### src/rtl/fetch_stage_if.sv
// Handshake bundle between the IF stage, the instruction memory and the ID stage.
// Perf counter signals exist only when FETCH_PERF_EN is defined.
interface fetch_stage_if;
    logic        stall_i;
    logic        redirect_i;
    logic [31:0] redirect_pc_i;
    logic [31:0] instr_addr_o;
    logic [31:0] inst_i;
    logic [31:0] if_pc_o;
    logic [31:0] if_pc4_o;
    logic [31:0] if_inst_o;
    logic        if_valid_o;
`ifdef FETCH_PERF_EN
    logic [31:0] perf_fetch_o;
    logic [31:0] perf_bubble_o;
`endif

    modport master (
        input  stall_i, redirect_i, redirect_pc_i, inst_i,
`ifdef FETCH_PERF_EN
        output perf_fetch_o, perf_bubble_o,
`endif
        output instr_addr_o, if_pc_o, if_pc4_o, if_inst_o, if_valid_o
    );

    modport slave (
        output stall_i, redirect_i, redirect_pc_i, inst_i,
`ifdef FETCH_PERF_EN
        input  perf_fetch_o, perf_bubble_o,
`endif
        input  instr_addr_o, if_pc_o, if_pc4_o, if_inst_o, if_valid_o
    );
endinterface

### src/rtl/fetch_stage.sv
// Instruction fetch stage: owns the PC, tags the 1-cycle-latency memory word, and holds
// it across ID stalls. Optional perf counters are enabled by defining FETCH_PERF_EN.
module fetch_stage #(
    parameter logic [31:0] RESET_PC = 32'h0000_0000
) (
    input logic           clk,
    input logic           rst,
    fetch_stage_if.master bus
);

    typedef enum logic [0:0] {StFetch, StHold} state_e;

    state_e      state_q;
    logic [31:0] pc_q;
    logic [31:0] req_pc_q;
    logic        req_vld_q;
    logic [31:0] hold_q;

    assign bus.instr_addr_o = pc_q;
    assign bus.if_pc_o      = req_pc_q;
    assign bus.if_pc4_o     = req_pc_q + 32'd4;
    assign bus.if_inst_o    = (state_q == StHold) ? hold_q : bus.inst_i;
    assign bus.if_valid_o   = req_vld_q & ~bus.redirect_i;

    always_ff @(posedge clk) begin
        if (rst) begin
            pc_q      <= RESET_PC;
            req_pc_q  <= RESET_PC;
            req_vld_q <= 1'b0;
            hold_q    <= 32'h0;
            state_q   <= StFetch;
        end else if (bus.redirect_i) begin
            // The word arriving now belongs to the wrong path; req_vld_q kills it.
            pc_q      <= {bus.redirect_pc_i[31:2], 2'b00};
            req_pc_q  <= pc_q;
            req_vld_q <= 1'b0;
            state_q   <= StFetch;
        end else if (bus.stall_i) begin
            // Capture the word only on stall entry; memory keeps re-reading pc_q meanwhile.
            if (state_q == StFetch) begin
                hold_q  <= bus.inst_i;
                state_q <= StHold;
            end
        end else begin
            req_pc_q  <= pc_q;
            req_vld_q <= 1'b1;
            pc_q      <= pc_q + 32'd4;
            state_q   <= StFetch;
        end
    end

`ifdef FETCH_PERF_EN
    logic [31:0] perf_fetch_q;
    logic [31:0] perf_bubble_q;

    always_ff @(posedge clk) begin
        if (rst) begin
            perf_fetch_q  <= 32'h0;
            perf_bubble_q <= 32'h0;
        end else begin
            if (bus.if_valid_o && !bus.stall_i) perf_fetch_q <= perf_fetch_q + 32'd1;
            if (!bus.if_valid_o) perf_bubble_q <= perf_bubble_q + 32'd1;
        end
    end

    assign bus.perf_fetch_o  = perf_fetch_q;
    assign bus.perf_bubble_o = perf_bubble_q;
`endif

endmodule

### src/flat_wrapper.sv
// flat-port wrapper written by rule: the top's interface ports become plain ports
module fetch_stage_flat 
#(
    parameter logic [31:0] RESET_PC = 32'h0000_0000
)
  (clk, rst, bus_stall_i, bus_redirect_i, bus_redirect_pc_i, bus_inst_i, bus_instr_addr_o, bus_if_pc_o, bus_if_pc4_o, bus_if_inst_o, bus_if_valid_o);
  fetch_stage_if bus_i ();
  input logic clk;
  input logic rst;
  input wire logic [$bits(bus_i.stall_i)-1:0] bus_stall_i;
  input wire logic [$bits(bus_i.redirect_i)-1:0] bus_redirect_i;
  input wire logic [$bits(bus_i.redirect_pc_i)-1:0] bus_redirect_pc_i;
  input wire logic [$bits(bus_i.inst_i)-1:0] bus_inst_i;
  output wire logic [$bits(bus_i.instr_addr_o)-1:0] bus_instr_addr_o;
  output wire logic [$bits(bus_i.if_pc_o)-1:0] bus_if_pc_o;
  output wire logic [$bits(bus_i.if_pc4_o)-1:0] bus_if_pc4_o;
  output wire logic [$bits(bus_i.if_inst_o)-1:0] bus_if_inst_o;
  output wire logic [$bits(bus_i.if_valid_o)-1:0] bus_if_valid_o;
  assign bus_i.stall_i = bus_stall_i;
  assign bus_i.redirect_i = bus_redirect_i;
  assign bus_i.redirect_pc_i = bus_redirect_pc_i;
  assign bus_i.inst_i = bus_inst_i;
  assign bus_instr_addr_o = bus_i.instr_addr_o;
  assign bus_if_pc_o = bus_i.if_pc_o;
  assign bus_if_pc4_o = bus_i.if_pc4_o;
  assign bus_if_inst_o = bus_i.if_inst_o;
  assign bus_if_valid_o = bus_i.if_valid_o;
  fetch_stage #(.RESET_PC(RESET_PC)) u_core (.clk(clk), .rst(rst), .bus(bus_i));
endmodule
### config.mk
export PLATFORM = asap7
export DESIGN_NAME = fetch_stage_flat
export DESIGN_NICKNAME = d
export VERILOG_FILES = /design/src/rtl/fetch_stage_if.sv /design/src/rtl/fetch_stage.sv /design/src/flat_wrapper.sv
export SDC_FILE = /design/constraint.sdc
export NUM_CORES = 1
export LEC_CHECK = 0
export ABC_CLOCK_PERIOD_IN_PS = 215
export BUFFER_PORTS_ARGS = -buffer_cell BUFx2_ASAP7_75t_R
export CAP_MARGIN = 20
export CORE_ASPECT_RATIO = 0.8
export CORE_UTILIZATION = 35
export CORNER = BC
export DETAILED_ROUTE_END_ITERATION = 10
export PLACE_DENSITY = 0.65
export SYNTH_ARGS = -nofsm -noshare
export SYNTH_HDL_FRONTEND = slang
export SYNTH_SLANG_ARGS = --single-unit
### constraint.sdc
# times in ps, capacitances in fF
create_clock -name clk -period 215 [get_ports clk]
set_clock_uncertainty 5 [all_clocks]
set_input_delay 0 -clock clk [delete_from_list [all_inputs] [get_ports clk]]
set_output_delay 0 -clock clk [all_outputs]
set_load 10 [all_outputs]
==> Word level (Yosys, flattened, before mapping) <==
Index checks and enable logic that the tools add are counted.
W data, S select, Z words.
{ "word_totals": {"register_bits": 98, "latchBits": 0, "mem_bits_rw": 0, "rom_bits": 0, "out_inout_bits": 129, "elab_cells": 19, "memories": 0} }
{ "classes": {"addsub": 2, "mul": 0, "div": 0, "order_cmp": 0, "n_eq_ne": 1, "shifts": 0, "mux": 6, "n_bitwise": 2, "n_reduce_logical": 2} }
{ "ops": {"columns": ["operator", "n"], "rows": [
  ["$mux W32", 5],
  ["$add A32 B3 Y32 const B", 2],
  ["$ne A2 B1 Y1 const B", 1],
  ["$reduce_and A2 Y1", 1],
  ["$reduce_or A2 Y1", 1],
  ["$and A1 B1 Y1", 1],
  ["$mux W1", 1],
  ["$not A1 Y1", 1]
]} }

==> Depth between registers and ports, before layout <==
Gate-level depths: netlist of run 1.
{ "depth": {"depth_word": 3, "ltp_mapped": 7, "mapped_depth_nobuf": 5} }

==> Least setup slack after synthesis of run 1 <==
No wires, ideal clock.
{ "synth_path": {"kind": "reg-to-output", "startpoint": "register u_core.req_pc_q[2], in the netlist u_core.bus.if_pc_o[2]", "endpoint": "output port bus_if_pc4_o[29]", "arrival_ps": 269.0, "required_time_ps": 210.0, "slack_ps": -59.0, "path_stages_with_launch": 8, "n_path_buf": 2, "cell_sequence": "DFFHQNx1 OR5x1 BUFx6f OR4x2 OR3x1 BUFx6f OR4x1 XNOR2x1"} }
{ "synth_between": {"elab_chain_len": 1} }
{ "synth_lines": {"columns": ["element", "line_no", "source"], "rows": [
  ["from (decl)", "fetch_stage.sv:15", "logic [31:0] req_pc_q;"],
  ["from (signal assigned)", "fetch_stage.sv:35", "req_pc_q <= pc_q;"],
  ["from (signal assigned)", "fetch_stage.sv:45", "req_pc_q <= pc_q;"],
  ["$add A32 B3 Y32", "fetch_stage.sv:21", "assign bus.if_pc4_o = req_pc_q + 32'd4;"],
  ["to (decl)", "flat_wrapper.sv:16", "output wire logic [$bits(bus_i.if_pc4_o)-1:0] bus_if_pc4_o;"]
]} }
No other way between the ends.

==> Worst setup path after layout of run 1 <==
{ "layout_path": {"startpoint": "register u_core.req_pc_q[16], in the netlist u_core.bus.if_pc_o[16]", "endpoint": "output port bus_if_pc4_o[21]"} }
Same word-level chain as after synthesis.

==> reports/results.ini, run 1 <==
[status]
status=complete, but fails checks
violations=negative setup slack

[yosys]
async_flop_share_pct=0
synthDistinctLibCells=34
yosysWarnings=1
synth_comb_area_leader=compound AO/OA/AOI/OAI gates
synth_xor_area_share_pct=5.55
synth_compound_area_share_pct=25.5
netlist_instances=640
synth_ff_type=DFFHQNx1
synth_area_leader_cell=DFFHQNx1
synth-seq-cells=94
synth-seq-area-share_pct=34.9
syn_area_um2=78.5
syn_area_per_cell_um2=0.123
synth_top_area_share_pct=34.9
synthSimpleGateAreaFrac_pct=24.9
synthAdderAreaFrac_pct=0
ys_top_cells_by_area=DFFHQNx1, OA211x2, OR3x1

[worst_setup_path]
end_kind=output port
cp.arrival_ps=272
cp.required_ps=210
rrSetupSlack_ps=3
crit_start=u_core.bus.if_pc_o[16]$_SDFFE_PP0P_
setup.worst_path.class=register to output port
critPathMaxFanout=2
rr_startpoint=u_core.bus.instr_addr_o[15]$_SDFFE_PP0P_
cp-start-kind=register

[layout]
drive_above_1_share_pct=58.5
syn_to_final_growth_pct=49.3
stdcell_count=1156
n_antenna_cell=0
final_common_cell=BUFx2
most-common-layout-cells=BUFx2, DFFHQNx1, OA211x2
num-nets-final=1121

[timing]
whs_ps=2.43
fin_crit_sh_pct=129
worst_pin_slew_ps=105
max_freq_mhz=3610
setup-violations-final=24
slew_headroom_pct=67.2
slew_viol_final=0
postLayoutSetupSlackWorst_ps=-61.6
hold_violations=0
setup_tns_ps=-936
fin_crit_ps=277
rsz0062_at_grt=true

[grt]
grt_pass1_vias=7325
grtUsageTotal_pct=9.14
grt_pass1_wl_um=3440
grt_start_max_net_pins=62
overflow=0

[die]
ios=197
core_area_um2=221
fp.dieW_um=18.7
initial_core_util_pct=35.6
dieArea_um2=289
row_count=49
die-height_um=15.4

[placed_design]
placed_cells=938
dpl.hpwl_um=1500
gp_congestion=0.562
io_buffers=188

[detailed_routing]
drtIter0Drc=152
drtPass1Iterations=4
via_per_inst=6.64
dr_total_vias=7678
drt_drc_violations_left=0
avgRoutedWirePerCell_um=1.91
drtAntennaViolNets=0
wl_um=2210

[clock_tree]
cts_made_buffers=9
cts.path.max_buffers=2
cts_tree=built
clockRootBuffer=BUFx4
path_clk_slew_ps=24
clk_latency_ps=51
clock_sink_count=94
htreeDepth=3

[min_path]
hold_path.class=input port to register
hold_path_startpoint=bus_redirect_i

[pwr]
p_leak_nw=77.0
p_per_area_nw_per_um2=16400
peakVddDrop_uv=7760
finalPower_mw=1.93

[job]
cap_viol_max_count=0

layer usage:
metal	vias to the layer above	track usage, %	routed length [um]
M6	0	0	0
M7	-	0	0
M4	116	3.52	268
M3	529	16.6	966
M5	0	3.23	106
M1	3032	-	-
M2	4001	21.7	867
critical path, stage by stage (launching register included):
cell and delay [ps]:
DFFHQNx1 41, OR5x1 37, OR4x2 36, BUFx3 16, OR3x4 33, OR2x2 18, XNOR2x2 21, BUFx6f 16
sequential cells by signal (all words and copies together) (netlist names):
name / count
u_core.bus.instr_addr_o: 30
u_core.hold_q: 32
u_core.req_vld_q: 1
u_core.bus.if_pc_o: 30
u_core.state_q: 1
through the flow:
step / utilization, % / setup slack, ps / instance area [um^2]
after CTS: 52.7 / -63.0 / 116
final: 53.1 / -61.6 / 117
after global placement: 44.0 / -19.9 / 97.1
after global routing: 53.1 / -71.0 / 117
after floorplan: - / -47.9 / 79.0
after detailed placement: 44.0 / -20.9 / 97.1
worst paths after layout:
kind / to / depth (start not counted)
min: u_core.bus.instr_addr_o[20]$_SDFFE_PP0P_ / 4
max reg2reg: u_core.bus.instr_addr_o[30]$_SDFFE_PP0P_ / 6
min reg2reg: u_core.req_vld_q$_SDFFE_PP0N_ / 2
max: bus_if_pc4_o[21] / 7
repair_timing:
item | 4_1_cts | 5_1_grt
endpoints found under the hold margin | 64 | 4
endpoints found under the setup margin | 24 | 32
hold buffers | 189 | 4
setup buffers | 8 | 3
pin swaps | 17 | 9
resized for setup | 78 | 10
final cells by class:
type	instances	area, um^2
tie	6	0.262
tap	98	2.86
clock inverter	5	1.14
sequential	94	27.4
multi-input combinational	421	44.4
clock buffer	11	1.59
timing repair buffer	450	36.5
fill	1137	104
inverter	71	3.11
synth_stat cells (6+ instances only):
master / instances
INVx1: 71
NAND2x1: 37
AND3x1: 14
AND2x2: 19
OR4x1: 18
AO221x1: 6
OR3x1: 60
XNOR2x2: 24
OR5x1: 6
DFFHQNx1: 94
AO21x1: 53
OR2x2: 8
NOR2x1: 46
BUFx2: 51
OA21x2: 14
AOI21x1: 9
OA211x2: 73
OAI21x1: 11
cell families after synthesis:
| kind of cell | after synthesis |
|---|---|
| AOI/OAI and AO/OA | 179 |
| xor gates and xnor gates | 27 |
| buffers and inverters | 124 |
| DFF | 94 |
| other | 1 |
| and+or+nand+nor | 215 |
report_power, final:
group / internal (mW) / switching (mW) / leakage, nW / total, mW
logic: 0.301 / 0.409 / 60.0 / 0.711
registers: 0.707 / 0.0359 / 15.3 / 0.742
clock network: 0.214 / 0.259 / 1.78 / 0.473
total: 1.22 / 0.705 / 77.0 / 1.93
Power figures use the tool's default switching activity.
==> run 2, diff against run 1 <==
--- a/config.mk
+++ b/config.mk
@@ -11,6 +11,7 @@
 export CORE_ASPECT_RATIO = 0.8
 export CORE_UTILIZATION = 35
 export CORNER = BC
+export CTS_BUF_LIST = BUFx4_ASAP7_75t_R BUFx8_ASAP7_75t_R BUFx16f_ASAP7_75t_R
 export DETAILED_ROUTE_END_ITERATION = 10
 export PLACE_DENSITY = 0.65
 export SYNTH_ARGS = -nofsm -noshare
==> run 2 against run 1 <==
  * The flow still finishes with violations (negative setup slack)
  * Worst setup slack lost 0.49 ps
  * Combinational power barely moved
  * Critical endpoint unchanged
  * Critical path type unchanged
  * Die area did not move
==> reports/results.ini, run 2 (same netlist as run 1, synthesis figures left out) <==
[detailed_routing]
highest_layer=M5
wl_m4_um=273
via_per_inst=6.63
drt_drc_violations_left=0
avgRoutedWirePerCell_um=1.91
dr_total_vias=7670
drtPass1Iterations=4
drtAntennaViolNets=0
drtIter0Drc=169
dr_wl_m3_um=959
wl_m2_um=864
wl_um=2200

[layout]
drive_above_1_share_pct=58.5
n_antenna_cell=0
fill_cells=1137
most-common-layout-cells=BUFx2, DFFHQNx1, OA211x2
seqCellArea_um2=27.4
regMostFlops=u_core.hold_q
multi_input_area_um2=44.4
largest_register_ffs=32
syn_to_final_growth_pct=48.9
num-nets-final=1121
final_common_cell=BUFx2
stdcell_count=1156

[timing]
max_freq_mhz=3610
rsz0062_at_grt=true
worst_pin_slew_ps=105
setup_tns_ps=-943
fin_crit_ps=277
postLayoutSetupSlackWorst_ps=-62.1
slew_viol_final=0
fin_crit_sh_pct=129
slew_headroom_pct=67.2
whs_ps=2.70
hold_violations=0
setup-violations-final=24

[placed_design]
gp_congestion=0.562
dpl.hpwl_um=1500
placed_cells=938
pre_cts_ws_ps=-20.9
io_buffers=188

[worst_setup_path]
setup.worst_path.class=register to output port
cp-start-kind=register
critPathMaxFanout=2
cp.arrival_ps=272
cp.required_ps=210
crit_start=u_core.bus.if_pc_o[16]$_SDFFE_PP0P_
end_kind=output port
rr_startpoint=u_core.bus.instr_addr_o[15]$_SDFFE_PP0P_

[pwr]
p_leak_nw=76.7
p_per_area_nw_per_um2=16000
peakVddDrop_uv=7660
finalPower_mw=1.88

[grt]
grt_pass1_wl_um=3440
grtUsageTotal_pct=9.14
grt_start_max_net_pins=62
grt_pass1_vias=7319
overflow=0

[die]
ios=197
dieArea_um2=289
fp.dieW_um=18.7
row_count=49
initial_core_util_pct=35.6
die-height_um=15.4
core_area_um2=221

[clock_tree]
path_clk_slew_ps=24
htreeDepth=3
clockRootBuffer=BUFx4
clock_sink_count=94
cts.path.max_buffers=2
clk_latency_ps=51
cts_made_buffers=9
cts_tree=built

[status]
status=complete, but fails checks
violations=negative setup slack

[job]
cap_viol_max_count=0

[min_path]
hold_path_startpoint=bus_inst_i[25]
hold_path.class=input port to register

run 2: worst paths after layout:
| kind | endpoint | slack (ps) | cells after the start |
|---|---|---|---|
| setup / recovery | bus_if_pc4_o[21] | -62 | 7 |
| hold / removal | u_core.hold_q[25]$_SDFFE_PP0P_ | 3 | 5 |
| setup reg to reg | u_core.bus.instr_addr_o[30]$_SDFFE_PP0P_ | 3 | 6 |
| hold reg to reg | u_core.req_vld_q$_SDFFE_PP0N_ | 45 | 2 |
run 2: cell type report:
type / instances / area share, %
multi-input cells: 421 / 38.0
repair buffers: 450 / 31.2
flip-flops and latches: 94 / 23.5
inverters: 71 / 2.66
well taps: 98 / 2.44
clock buffers: 10 / 1.06
clock inverters: 6 / 1.02
tie cells: 6 / 0.224
run 2: critical path: stages (launching register included):
cell	delay, ps
DFFHQNx1	41
OR5x1	37
OR4x2	36
BUFx3	16
OR3x4	33
OR2x2	18
XNOR2x2	21
BUFx6f	16
run 2: power breakdown:
group	internal [mW]	switching, mW	leakage [nW]
registers	0.707	0.0359	15.3
logic	0.301	0.409	60.0
clock network	0.164	0.258	1.46
run 2: timing repair:
item,in CTS,in global routing
hold endpoints to repair,64,4
pin swaps,17,9
hold buffers,189,4
setup endpoints to repair,24,32
setup buffers,8,3
gates resized for setup,78,10
run 2: through the flow:
| step | utilization, % | instance area (um^2) |
|---|---|---|
| after detailed placement | 44.0 | 97.1 |
| after CTS | 52.6 | 116 |
| after floorplan | - | 79.0 |
| final | 53.0 | 117 |
| after global placement | 44.0 | 97.1 |
| after global routing | 53.0 | 117 |
run 2: layer usage:
| layer | GRT usage, % | vias up |
|---|---|---|
| M1 | - | 3032 |
| M2 | 21.7 | 4009 |
| M3 | 16.5 | 516 |
| M4 | 3.52 | 113 |
| M5 | 3.23 | 0 |
| M6 | 0 | 0 |
| M7 | 0 | - |
